**config.mk**
```make
export PLATFORM = asap7
export DESIGN_NAME = varint_decoder_flat
export DESIGN_NICKNAME = d
export VERILOG_FILES = /design/src/rtl/varint_decoder_if.sv /design/src/rtl/varint_decoder.sv /design/src/flat_wrapper.sv
export SDC_FILE = /design/constraint.sdc
export NUM_CORES = 1
export LEC_CHECK = 0
export BUFFER_PORTS_ARGS = -buffer_cell BUFx4_ASAP7_75t_R
export CORE_MARGIN = 2
export CORE_UTILIZATION = 40
export CORNER = BC
export DETAILED_ROUTE_END_ITERATION = 10
export SKIP_CTS_REPAIR_TIMING = 1
export SYNTH_ARGS = -nofsm -noshare
export SYNTH_HDL_FRONTEND = slang
export SYNTH_SLANG_ARGS = --single-unit
```
**constraint.sdc**
```tcl
# times in ps, capacitances in fF
create_clock -name clk -period 460 [get_ports clk]
set_input_delay 46 -clock clk [delete_from_list [all_inputs] [get_ports clk]]
set_output_delay 46 -clock clk [all_outputs]
set_load 0.5 [all_outputs]
```
**src/rtl/varint_decoder_if.sv**
```systemverilog
// Byte-in / word-out bundle for the protobuf varint decoder.
// master = decoder side (drives pop/push/results), slave = FIFO side.
interface varint_decoder_if;
    logic        byte_in_fifo_empty;
    logic [7:0]  byte_data_in;
    logic        byte_in_fifo_pop;
    logic        word_out_fifo_full;
    logic        word_out_fifo_push;
    logic [31:0] word_data_out;
    logic [3:0]  word_len;
    logic        word_err;
    logic        decoding;

    modport master (
        input  byte_in_fifo_empty,
        input  byte_data_in,
        output byte_in_fifo_pop,
        input  word_out_fifo_full,
        output word_out_fifo_push,
        output word_data_out,
        output word_len,
        output word_err,
        output decoding
    );

    modport slave (
        output byte_in_fifo_empty,
        output byte_data_in,
        input  byte_in_fifo_pop,
        output word_out_fifo_full,
        input  word_out_fifo_push,
        input  word_data_out,
        input  word_len,
        input  word_err,
        input  decoding
    );
endinterface

```
**src/rtl/varint_decoder.sv**
```systemverilog
// Protobuf base-128 varint decoder: pops LSB-group-first bytes from a
// show-ahead byte FIFO, pushes {value[31:0], len, err} to a word FIFO.
// Ports: clk, reset (async, active-low), bus (varint_decoder_if.master):
//   byte_in_fifo_empty/byte_data_in/byte_in_fifo_pop   - byte input side
//   word_out_fifo_full/word_out_fifo_push              - word output side
//   word_data_out/word_len/word_err                    - decoded result
//   decoding                                           - varint in flight
module varint_decoder #(
    parameter int MAX_BYTES = 10
) (
    input  logic               clk,
    input  logic               reset,
    varint_decoder_if.master   bus
);

    localparam logic [3:0] MAX_LEN = 4'(MAX_BYTES);

    typedef enum logic [1:0] {
        IDLE,
        ACCUM,
        DRAIN,
        EMIT
    } state_t;

    state_t      state_q, state_d;
    logic [31:0] acc_q, acc_d;
    logic [3:0]  cnt_q, cnt_d;
    logic        err_q, err_d;
    logic [31:0] dout_q, dout_d;
    logic [3:0]  len_q, len_d;
    logic        werr_q, werr_d;

    logic        pop;
    logic        push;
    logic        have_byte;
    logic        cont;
    logic [6:0]  payload;
    logic [3:0]  cnt_inc;
    logic        last_grp;
    logic [4:0]  shamt;
    logic [31:0] acc_nx;
    logic        err_nx;

    assign have_byte = !bus.byte_in_fifo_empty;
    assign cont      = bus.byte_data_in[7];
    assign payload   = bus.byte_data_in[6:0];
    assign cnt_inc   = cnt_q + 4'd1;
    assign last_grp  = (cnt_q == 4'd4);

    // Group k lands at bit 7k; the 5th group is truncated to 4 bits
    // simply by shifting out of the 32-bit word.
    always_comb begin
        case (cnt_q)
            4'd0:    shamt = 5'd0;
            4'd1:    shamt = 5'd7;
            4'd2:    shamt = 5'd14;
            4'd3:    shamt = 5'd21;
            default: shamt = 5'd28;
        endcase
    end

    assign acc_nx = acc_q | ({25'd0, payload} << shamt);
    assign err_nx = err_q | (last_grp & (|payload[6:4]));

    always_comb begin
        state_d = state_q;
        acc_d   = acc_q;
        cnt_d   = cnt_q;
        err_d   = err_q;
        dout_d  = dout_q;
        len_d   = len_q;
        werr_d  = werr_q;
        pop     = 1'b0;
        push    = 1'b0;

        case (state_q)
            IDLE: begin
                state_d = ACCUM;
            end

            ACCUM: begin
                if (have_byte) begin
                    pop   = 1'b1;
                    cnt_d = cnt_inc;
                    acc_d = acc_nx;
                    if (!cont) begin
                        err_d   = err_nx;
                        dout_d  = acc_nx;
                        len_d   = cnt_inc;
                        werr_d  = err_nx;
                        state_d = EMIT;
                    end else if (last_grp) begin
                        // Value cannot fit 32 bits; remaining
                        // groups are swallowed in DRAIN.
                        err_d = 1'b1;
                        if (cnt_inc == MAX_LEN) begin
                            dout_d  = acc_nx;
                            len_d   = cnt_inc;
                            werr_d  = 1'b1;
                            state_d = EMIT;
                        end else begin
                            state_d = DRAIN;
                        end
                    end else begin
                        err_d = err_nx;
                    end
                end
            end

            DRAIN: begin
                if (have_byte) begin
                    pop   = 1'b1;
                    cnt_d = cnt_inc;
                    // The MAX-th byte closes the varint even if bit 7
                    // is still set.
                    if (!cont || cnt_inc == MAX_LEN) begin
                        dout_d  = acc_q;
                        len_d   = cnt_inc;
                        werr_d  = err_q;
                        state_d = EMIT;
                    end
                end
            end

            EMIT: begin
                push = !bus.word_out_fifo_full;
                if (push) begin
                    acc_d   = '0;
                    cnt_d   = '0;
                    err_d   = 1'b0;
                    state_d = ACCUM;
                end
            end

            default: begin
                state_d = IDLE;
            end
        endcase
    end

    always_ff @(posedge clk or negedge reset) begin
        if (!reset) begin
            state_q <= IDLE;
            acc_q   <= '0;
            cnt_q   <= '0;
            err_q   <= 1'b0;
            dout_q  <= '0;
            len_q   <= '0;
            werr_q  <= 1'b0;
        end else begin
            state_q <= state_d;
            acc_q   <= acc_d;
            cnt_q   <= cnt_d;
            err_q   <= err_d;
            dout_q  <= dout_d;
            len_q   <= len_d;
            werr_q  <= werr_d;
        end
    end

    assign bus.byte_in_fifo_pop   = pop;
    assign bus.word_out_fifo_push = push;
    assign bus.word_data_out      = dout_q;
    assign bus.word_len           = len_q;
    assign bus.word_err           = werr_q;
    assign bus.decoding           = (state_q == EMIT)
                                  || (state_q == DRAIN)
                                  || (state_q == ACCUM && cnt_q != 4'd0);

endmodule
```
**src/flat_wrapper.sv**
```systemverilog
// flat-port wrapper written by rule: the top's interface ports become plain ports
module varint_decoder_flat 
#(
    parameter int MAX_BYTES = 10
)
  (clk, reset, bus_byte_in_fifo_empty, bus_byte_data_in, bus_byte_in_fifo_pop, bus_word_out_fifo_full, bus_word_out_fifo_push, bus_word_data_out, bus_word_len, bus_word_err, bus_decoding);
  varint_decoder_if bus_i ();
  input  logic clk;
  input  logic reset;
  input wire logic [$bits(bus_i.byte_in_fifo_empty)-1:0] bus_byte_in_fifo_empty;
  input wire logic [$bits(bus_i.byte_data_in)-1:0] bus_byte_data_in;
  output wire logic [$bits(bus_i.byte_in_fifo_pop)-1:0] bus_byte_in_fifo_pop;
  input wire logic [$bits(bus_i.word_out_fifo_full)-1:0] bus_word_out_fifo_full;
  output wire logic [$bits(bus_i.word_out_fifo_push)-1:0] bus_word_out_fifo_push;
  output wire logic [$bits(bus_i.word_data_out)-1:0] bus_word_data_out;
  output wire logic [$bits(bus_i.word_len)-1:0] bus_word_len;
  output wire logic [$bits(bus_i.word_err)-1:0] bus_word_err;
  output wire logic [$bits(bus_i.decoding)-1:0] bus_decoding;
  assign bus_i.byte_in_fifo_empty = bus_byte_in_fifo_empty;
  assign bus_i.byte_data_in = bus_byte_data_in;
  assign bus_byte_in_fifo_pop = bus_i.byte_in_fifo_pop;
  assign bus_i.word_out_fifo_full = bus_word_out_fifo_full;
  assign bus_word_out_fifo_push = bus_i.word_out_fifo_push;
  assign bus_word_data_out = bus_i.word_data_out;
  assign bus_word_len = bus_i.word_len;
  assign bus_word_err = bus_i.word_err;
  assign bus_decoding = bus_i.decoding;
  varint_decoder #(.MAX_BYTES(MAX_BYTES)) u_core (.clk(clk), .reset(reset), .bus(bus_i));
endmodule
```
[Word level (Yosys, flattened, before mapping)]
Cells that the tools add are included.
Storage, ports and cells
  register bits: 76
  bits of input ports: 12
  output and inout bits: 40
Cells by class
  add/subtract/negate cells: 1
  equality and inequality tests: 15
  shifts and indexed selects: 1
  muxes and demuxes: 44
  bitwise gates (word level): 3
  reductions and logical operators: 18
Operators by type and width (count)
  2-to-1 mux 32 bit: 8
  one-hot mux 32 bit (2 select lines): 2
  2-to-1 mux 4 bit: 8
  bitwise OR 32 bit: 1
  << shifter 7 x 5 -> 32 bit: 1
  one-hot mux 5 bit (4 select lines): 1
  one-hot mux 4 bit (2 select lines): 2
  2-to-1 mux 1 bit: 14
  2-to-1 mux 2 bit: 6
  equality test 4 x 2 -> 1 bit, second input constant: 2
  inequality test 2 bit, second input constant: 4
  one-hot mux 2 bit (4 select lines): 1
  inequality test 3 x 2 -> 1 bit, second input constant: 2
  AND reduction 3 bit: 2
  AND reduction 6 bit: 1
  nonzero test 2 bit: 3
  AND reduction 5 bit: 1
  adder 4 x 1 -> 4 bit, second input constant: 1
  equality test 2 bit, second input constant: 2
  equality test 4 x 1 -> 1 bit, second input constant: 1
  equality test 4 x 3 -> 1 bit, second input constant: 1
  equality test 4 bit, second input constant: 1
  logical NOT 4 bit: 1
  one-hot mux 1 bit (2 select lines): 2
  11 further kinds: 14

[Longest topological paths before layout]
Gate-level depths: netlist (run 1).
  word-level depth: 9
  depth in mapped cells: 8

[Least setup slack after synthesis (run 1)]
OpenSTA, ideal clock, no wires.
  path kind: flip-flop to flip-flop
  from: register u_core.state_q[0]
  to: register u_core.dout_q[25] (netlist: u_core.bus.word_data_out[25])
  setup time: 15.1 ps
  arrival: 202.3 ps
  path slack: 242.7 ps
  stages on the path, launching flop included: 8
  path buffers: 2
  cells stage by stage: DFFASRHQNx1 -> XNOR2x1 -> OR2x2 -> BUFx3 -> AOI221x1 -> BUFx3 -> OA211x2 -> AOI21x1
Between the ends
  cells in the longest elaborated chain, start to end: 3
  elaborated cells between the ends (all ways): 10
  classes of those cells: 7 x eq/ne; 1 x mux; 2 x reduce/logical
RTL lines
  start: declaration: RTL line varint_decoder.sv:25  | state_t state_q, state_d;
  start signal: assignment: RTL line varint_decoder.sv:151  | state_q <= state_d;
  equality test 2 x 1 -> 1 bit or equality test 2 bit (tied branches): RTL line varint_decoder.sv:76  | case (state_q)
  inequality test 3 x 2 -> 1 bit (no source line) (tied with other cells)
  AND reduction 6 bit (no source line)
  end signal: assignment: RTL line varint_decoder.sv:155  | dout_q <= dout_d;
  end: declaration: RTL line varint_decoder.sv:29  | logic [31:0] dout_q, dout_d;
Parallel ways exist; a longest one is shown, timed or not.
A chain may end at the register's enable or synchronous reset.

[Final worst setup path (run 1)]
  from: register u_core.state_q[1]
  to: output port bus_word_out_fifo_push
Between the ends
  cells in the longest elaborated chain, start to end: 2
RTL lines
  equality test 2 bit: RTL line varint_decoder.sv:76
  2-to-1 mux 1 bit: RTL line varint_decoder.sv:76
  end: declaration: RTL line flat_wrapper.sv:14  | output wire logic [$bits(bus_i.word_out_fifo_push)-1:0] bus_word_out_fifo_push;
Every way passes these cells.

==> results of run 1 <==
## synthesized netlist by cell type (all sizes together)
cell type,n
OR4,5
AND2,23
TIEHI,1
AOI21,39
XOR2,2
OA211,17
AO32,1
BUF,26
OA21,42
NOR2,4
AO221,4
AOI211,2
XNOR2,2
AOI221,1
AO21,29
OR3,13
INV,70
AND5,9
AND4,3
NAND2,37
OAI21,1
OR2,3
DFFASRHQN,76
AND3,10
## final cells by class
| cell class | count | area, um^2 |
|---|---|---|
| inverters | 70 | 3.09 |
| tie cells | 76 | 3.32 |
| fillers | 766 | 73.3 |
| multi-input cells | 247 | 25.2 |
| well taps | 88 | 2.57 |
| clock buffers | 15 | 1.84 |
| flip-flops and latches | 76 | 28.8 |
| repair buffers | 55 | 5.55 |
## worst paths after layout
path                                           from                           end  slack (ps)
worst max-delay path              u_core.state_q[1]        bus_word_out_fifo_push         153
worst min-delay path                          reset  u_core.bus.word_data_out[27]          20
worst max register to register      u_core.cnt_q[1]  u_core.bus.word_data_out[23]         169
worst min register to register     u_core.acc_q[26]              u_core.acc_q[26]          39
max in group asynchronous                     reset   u_core.bus.word_data_out[1]         397
min in group clk                bus_byte_data_in[0]               u_core.acc_q[0]          22
## sequential cells by signal (all words and copies together) (netlist names)
signal                    flops
u_core.acc_q                 32
u_core.bus.word_data_out     32
u_core.err_q                  1
u_core.bus.word_err           1
u_core.cnt_q                  4
u_core.state_q                2
u_core.bus.word_len           4
## metal layers
layer | vias up | routed length [um] | GRT usage
M7 | - | 0 | 0
M6 | 0 | 0 | 0
M5 | 0 | 43 | 0.0202
M4 | 45 | 91 | 0.0198
M3 | 184 | 607 | 0.114
M2 | 2381 | 513 | 0.139
M1 | 1550 | - | -
## where the power goes
group	switching (uW)	leakage (uW)	internal (uW)
combinational	310	0.0239	327
sequential	71.1	0.00846	372
clock	83.6	0.00150	98.6
total	465	0.0339	797
## cell families (layout without fill, tap and decap cells)
family | count (synthesis) | count (layout) | share of synthesized area
flip-flops | 76 | 76 | 0.487
AND/OR/NAND/NOR | 107 | 107 | 0.166
other | 1 | 76 | 0.000739
AO/OA/AOI/OAI | 136 | 136 | 0.249
XOR/XNOR | 4 | 4 | 0.0111
buffers and inverters | 96 | 140 | 0.0865
## per-stage QoR
stage	util	std cells
final	0.490	627
after global routing	0.490	627
after CTS	0.490	627
after detailed placement	0.477	612
after global placement	0.477	612
after floorplan	-	495
==> metrics.md, run 1 <==
| Metric | Value |
|---|---|
| Commonest non-fill, non-tap cells in the layout | DFFASRHQNx1 (76), TIEHIx1 (76), INVx1 (68) |
| Final Power | ~1300 uW |
| Crit path max fanout | 20 |
| CTS clock-pin slew for the worst setup and hold paths | ~17 ps |
| Syn avg cell area | 0.141 um^2 |
| First-pass GRT wire length | 2020 um |
| Num CTS Buffers | 9 |
| Worst setup margin | about 150 ps |
| Synth cell types | 29 |
| Number of port buffers | 51 |
| Total gr overflow | 0 |
| Crit Path Class | flop to output port |
| Core Box Area | 144 um^2 |
| Hold WS | 20.1 ps |
| Power per standard cell area | 17900 nW/um^2 |
| Slew of the pin with the lowest slew margin | 167 ps |
| Top cells by area, synth | DFFASRHQNx1 (49%), AOI21x1 (7.7%), OA21x2 (7.2%), NAND2x1 (5.5%), INVx1 (5.0%) |
| Total routed wirelength | roughly 1300 um |
| Yosys warning total | 1 |
| Die footprint | 261 um^2 |
| R2R cell count | 7 |
| Crit. End Element | output port |
| Die H | 16.2 um |
| Stages on the worst setup path | 4 |
| Fraction of layout cells with a size suffix above 1 | 0.299 |
| Setup TNS Final | 0 ps |
| Yosys top cell area share | 0.487 |
| Leakage dissipation | between 0.03 and 0.04 uW |
| Crit-path leading delay family | buffers and inverters |
| Final worst path period share | 0.667 |
| RSZ-0062 raised after global routing | false |
| Crit path DAT | 261 ps |
| Final antenna-violating net count | 0 |
| Total track usage | 0.0600 |
| Fmax | 3260 MHz |
| Worst path slowest cell | OR3x1 |
| Clk Tree Root Cell | BUFx4 |
| CTS tree | built |
| Largest net degree at the start of global routing | just under 80 |
| Synthesized area | just under 60 um^2 |
| Row Count | 44 |
| I/O pin count | 52 |
| Slew Limit Fails | 0 |
| P&R area growth vs syn | 18.9% |
| Routed WL per cell | 2.00 um |
| Final hold violation count | 0 |
| Post-Synthesis Cells | 420 |
| Placer Congestion | 0.548 |
| Placed cell area | 68.5 um^2 |
| Maximum vdd ir drop | 2.96 mV |
| Clock Latency Late Sink | 47 ps |
| First drt pass iteration count | 4 |
| Sequential fraction of the synthesis area | 0.487 |
| Max stage delay on crit path | 62 ps |
| DRT iter0 DRCs | 107 |
| Slew Limit Headroom | 0.477 |
| Initial Utilization | 0.412 |
| Req. time, crit path | 414 ps |
| Final Instance Area | 70.4 um^2 |
| Avg Vias per Cell | between 6 and 7 |
| Via count | 4160 |
| Worst min-delay path category | primary input to async pin |
| Die Wd | approximately 16 um |
| Startpoint types | flop |
| Clock buffer depth | 2 |
| Setup WS pre-CTS | 175 ps |
| N_diodes | 0 |
| Max_cap viols | 0 |
| H-Tree Depth | 3 |
| Vias in the first global route | 3757 |
| Nets | between 500 and 600 |
| CP Buf/Inv Count | 3 |
| Crit path cell chain | OR3x1 > INVx1 > BUFx3 > BUFx4 |
| Final setup fails | 0 |
| Yosys top cell by area | DFFASRHQNx1 |
| DR DRC count | 0 |
| Setup Skew | 2.90 ps |
| Fin crit period | 307 ps |
| Yosys reg bits | 76 |
| Status | completed |
| Clock sink total | 76 |
| Detailed placement HPWL | 908 um |
Power figures use the tool's default switching activity.
==> run 2: changes to the inputs <==
==> constraint.sdc (replaced) <==
# times in ps, capacitances in fF
create_clock -name clk -period 310 [get_ports clk]
set_input_delay 31 -clock clk [delete_from_list [all_inputs] [get_ports clk]]
set_output_delay 31 -clock clk [all_outputs]
set_load 0.5 [all_outputs]
==> run 2 against run 1 <==
  * Non-clock buffer count increased by 3
  * Combinational power up 48%
  * Global-route usage is 0.076 points higher
  * Highest routed layer unchanged
  * Largest cell class unchanged
  * Hold slack got worse by 17 ps
  * Setup slack got worse by 100 ps
  * Register-to-register slack worse by 100 ps
  * Critical endpoint is now bus_decoding
  * Die area did not move
  * Total power up 48%
  * Clock power up 42%
  * Clock skew up 0.19 ps
  * Final area rose by 0.46%
  * Critical path type unchanged
  * Via count grew 1.3%
==> metrics.md, run 2 (synthesized netlist as in run 1, its figures left out) <==
| Metric | Value |
|---|---|
| Final hold violation count | 0 |
| M2 Use GR | 0.138 |
| Psw | 706 uW |
| P_int | ~1200 uW |
| N_diodes | 0 |
| Crit path max fanout | 14 |
| Worst path slowest cell | DFFASRHQNx1 |
| Fmax | 3870 MHz |
| Die Wd | between 15 and 20 um |
| Final antenna-violating net count | 0 |
| Crit path DAT | between 200 and 250 ps |
| I/O pin count | 52 |
| Slew Limit Headroom | 0.476 |
| Worst min-delay path category | primary input to async pin |
| Commonest non-fill, non-tap cells in the layout | DFFASRHQNx1 (76), TIEHIx1 (76), INVx1 (68) |
| Setup Skew | 3.10 ps |
| Fraction of layout cells with a size suffix above 1 | 0.304 |
| CTS tree | built |
| Die footprint | 261 um^2 |
| Power per standard cell area | roughly 26000 nW/um^2 |
| Nets | 550 |
| Grt peak-use layer | M2 |
| Status | completed |
| R2r endpoint | u_core.bus.word_data_out[22] |
| Slew of the pin with the lowest slew margin | 168 ps |
| Slew Limit Fails | 0 |
| Total track usage | 0.0607 |
| CTS clock-pin slew for the worst setup and hold paths | around 19 ps |
| Setup slack, reg-to-reg | 66 ps |
| Maximum vdd ir drop | 4.84 mV |
| Clock Latency Late Sink | slightly below 50 ps |
| Row Count | 44 |
| Hold WS | 2.96 ps |
| Crit-path leading delay family | flip-flops |
| Startpoint types | flop |
| Routed WL per cell | 2.04 um |
| Req. time, crit path | ~280 ps |
| Worst setup margin | 51.4 ps |
| Total routed wirelength | 1290 um |
| Vias in the first global route | 3751 |
| CP Buf/Inv Count | 2 |
| Sequential Power Share | 0.356 |
| Max stage delay on crit path | between 70 and 80 ps |
| H-Tree Depth | 3 |
| Setup WS pre-CTS | 72.3 ps |
| Routing usage on M3 | 0.117 |
| Initial Utilization | 0.412 |
| Clock buffer depth | 2 |
| Num CTS Buffers | 9 |
| Placer Congestion | between 0.5 and 0.6 |
| Setup TNS Final | 0 ps |
| First-pass GRT wire length | 2030 um |
| Final setup fails | 0 |
| Leakage dissipation | between 0.03 and 0.04 uW |
| Crit. End Element | output port |
| DR DRC count | 0 |
| Switching Share | 0.378 |
| Detailed placement HPWL | 939 um |
| Part of the power in the clock network | 0.139 |
| Number of port buffers | between 50 and 60 |
| Avg Vias per Cell | 6.68 |
| Largest net degree at the start of global routing | 77 |
| Final worst path period share | 0.834 |
| Clock sink total | 76 |
| Via count | 4213 |
| First drt pass iteration count | 4 |
| Crit Path Class | flop to output port |
| Max_cap viols | 0 |
| Fin crit period | 259 ps |
| Core Box Area | 144 um^2 |
| DRT iter0 DRCs | just under 100 |
| Final Power | around 1900 uW |
| Clk Tree Root Cell | BUFx4 |
| Crit path cell chain | AND3x2 > AND2x2 > INVx1 > AO21x1 > BUFx4 |
| FF-to-FF Start | u_core.cnt_q[0] |
| Total gr overflow | 0 |
| Die H | 16.2 um |
| R2R cell count | 6 |
| RSZ-0062 raised after global routing | false |
| P&R area growth vs syn | 19.5% |
| Combinational Power Share | 0.506 |
| M4 GRT Util | 0.0203 |
run 2: changes by cell type in the layout (fill, tap and decap cells not counted):
cell	previous run	this run
BUFx2	3	0
BUFx12	3	2
INVx3	0	3
BUFx6f	0	2
INVx4	0	2
BUFx3	4	5
run 2: layer usage:
| metal | part of all wire | wire (um) |
|---|---|---|
| M3 | 0.48 | 624 |
| M6 | 0 | 0 |
| M4 | 0.084 | 108 |
| M7 | 0 | 0 |
| M2 | 0.40 | 509 |
| M5 | 0.035 | 45 |
run 2: how the worst max path moves through the flow:
stage               cells after the start         startpoint  slack, ps                      endpoint
finish                                  5    u_core.cnt_q[0]         51                  bus_decoding
global route                            5    u_core.cnt_q[0]         44                  bus_decoding
CTS                                     5    u_core.cnt_q[0]         51                  bus_decoding
detailed placement                      6    u_core.cnt_q[0]         72  u_core.bus.word_data_out[22]
global placement                        6    u_core.cnt_q[0]         77  u_core.bus.word_data_out[29]
floorplan                               7  u_core.state_q[0]         93  u_core.bus.word_data_out[25]
run 2: power groups by stage:
stage,Sequential (uW),Combinational [uW],Clock (uW)
4_1_cts,666,954,263
2_1_floorplan,642,729,0
3_3_place_gp,674,948,0
5_1_grt,674,996,275
6_report,665,945,259
3_5_place_dp,676,951,0
run 2: cell type report:
type                       count  area [um^2]
fill                         779         73.0
sequential                    76         28.8
multi-input combinational    247         25.2
timing repair buffer          58         5.93
tie                           76         3.32
inverter                      70         3.09
tap                           88         2.57
clock buffer                  11         1.39
clock inverter                 5        0.394
run 2: stage by stage:
step	instances	cell area [um^2]	utilization
2_1_floorplan	495	62.4	-
3_3_place_gp	615	68.9	0.480
3_5_place_dp	615	68.9	0.480
4_1_cts	631	70.7	0.492
5_1_grt	631	70.7	0.492
6_report	631	70.7	0.492
run 2: worst reg2reg max path: stages (launching register included):
cell         delay [ps]
DFFASRHQNx1          74
AND3x2               35
AOI21x1              12
AO221x1              40
BUFx6f               27
AND2x2               33
OR3x1                18
==> run 3: changes to the inputs <==
==> constraint.sdc (replaced) <==
# times in ps, capacitances in fF
create_clock -name clk -period 260 [get_ports clk]
set_input_delay 26 -clock clk [delete_from_list [all_inputs] [get_ports clk]]
set_output_delay 26 -clock clk [all_outputs]
set_load 0.5 [all_outputs]
==> run 3 against run 2 <==
  * Sequential cell count unchanged
  * First-iteration DRC count increased by 35%
  * Global-route usage about the same
  * Clock skew decreased by 0.41 ps
  * Core utilization increased by 0.72 points
  * Via count about the same
  * Clock power increased by 45%
  * Clock-buffer cell count increased by 4
  * Final area increased by 1.5%
  * Setup slack got worse by 36 ps
==> metrics.md, run 3 (synthesized netlist as in run 1, its figures left out) <==
| Metric | Value |
|---|---|
| Avg Vias per Cell | 6.63 |
| Total routed wirelength | roughly 1300 um |
| Fmax | 4090 MHz |
| Leakage dissipation | approximately 0.036 uW |
| P&R area growth vs syn | 21.2% |
| Nets | 555 |
| Placed Cells | a little over 600 |
| Die footprint | 261 um^2 |
| Maximum vdd ir drop | 5.59 mV |
| Total gr overflow | 0 |
| Clock sink total | 76 |
| Fin cells | 636 |
| Slew of the pin with the lowest slew margin | 169 ps |
| Hold WS | between 2 and 2.5 ps |
| Power per standard cell area | 32200 nW/um^2 |
| Vias in the first global route | around 4000 |
| Die Wd | ~16 um |
| Die H | ~16 um |
| Final setup fails | 0 |
| Routed WL per cell | 2.02 um |
| RSZ-0062 raised after global routing | false |
| Crit path DAT | 219 ps |
| Clock buffer depth | 2 |
| Largest net degree at the start of global routing | 77 |
| Final antenna-violating net count | 0 |
| DR DRC count | 0 |
| Final hold violation count | 0 |
| DRT iter0 DRCs | 131 |
| Crit Path Class | flop to output port |
| Num CTS Buffers | 9 |
| Status | completed |
| Setup Skew | 2.69 ps |
| First drt pass iteration count | 4 |
| Initial Utilization | 0.412 |
| Placer Congestion | 0.569 |
| Fin crit period | 245 ps |
| Core Box Area | 144 um^2 |
| CTS tree | built |
| Number of port buffers | 51 |
| N_diodes | 0 |
| Detailed placement HPWL | 941 um |
| H-Tree Depth | 3 |
| Slew Limit Fails | 0 |
| Req. time, crit path | 234 ps |
| Setup TNS Final | 0 ps |
| Crit. End Element | output port |
| Via count | approximately 4200 |
| Max_cap viols | 0 |
| Worst min-delay path category | primary input to flop |
| Clk Tree Root Cell | BUFx4 |
| Startpoint types | flop |
| I/O pin count | 52 |
| Crit path max fanout | 8 |
| CTS clock-pin slew for the worst setup and hold paths | 18 ps |
| Fraction of layout cells with a size suffix above 1 | 0.310 |
| Fillers | approximately 800 |
| Slew Limit Headroom | 0.472 |
| Total track usage | 0.0608 |
| Row Count | 44 |
| Final worst path period share | 0.941 |
| Commonest non-fill, non-tap cells in the layout | DFFASRHQNx1 (76), TIEHIx1 (76), INVx1 (68) |
| First-pass GRT wire length | ~2100 um |
| Clock Latency Late Sink | approximately 47 ps |
-- run 3: final cells by class --
cell class                 count  area, um^2  share of cell area
sequential                    76        28.8               0.402
multi-input combinational    247        25.2               0.351
timing repair buffer          63        6.47              0.0902
tie                           76        3.32              0.0463
inverter                      70        3.09              0.0431
tap                           88        2.57              0.0358
clock buffer                  15        2.20              0.0307
clock inverter                 1      0.0729             0.00102
-- run 3: power breakdown --
group | total, uW | switching, uW | internal [uW]
Sequential | 783 | 125 | 658
Clock | 376 | 154 | 222
Combinational | 1150 | 555 | 594
-- run 3: worst max-delay path, cell delays in order, from the launching register on --
cell and delay, ps:
DFFASRHQNx1 65, AND3x2 35, AND2x2 23, INVx1 13, AO21x1 17, BUFx4 18
-- run 3: per-stage QoR --
stage | worst slack [ps] | utilization | total power, uW | instance area (um^2)
global route | 4.52 | 0.499 | 2400 | 71.7
global placement | 35.1 | 0.483 | 1940 | 69.4
detailed placement | 30.6 | 0.483 | 1950 | 69.4
floorplan | 42.7 | - | 1640 | 62.4
finish | 15.3 | 0.499 | 2310 | 71.7
CTS | 14.8 | 0.499 | 2330 | 71.7
-- run 3: final timing paths --
check                                                     to                 from  slack (ps)  depth (start not counted)
worst max-delay path                            bus_decoding      u_core.cnt_q[3]          15                          5
worst min-delay path                         u_core.acc_q[0]  bus_byte_data_in[0]           2                          3
worst max register to register  u_core.bus.word_data_out[22]      u_core.cnt_q[3]          27                          6
worst min register to register              u_core.acc_q[13]     u_core.acc_q[13]          39                          1
max in group asynchronous                   u_core.acc_q[23]                reset         206                          2
min in group asynchronous       u_core.bus.word_data_out[27]                reset          10                          2
-- run 3: routing by layer --
layer,GRT usage,routed length [um]
M5,0.0223,47
M2,0.138,520
M3,0.119,619
M6,0,0
M7,0,0
M4,0.0183,95
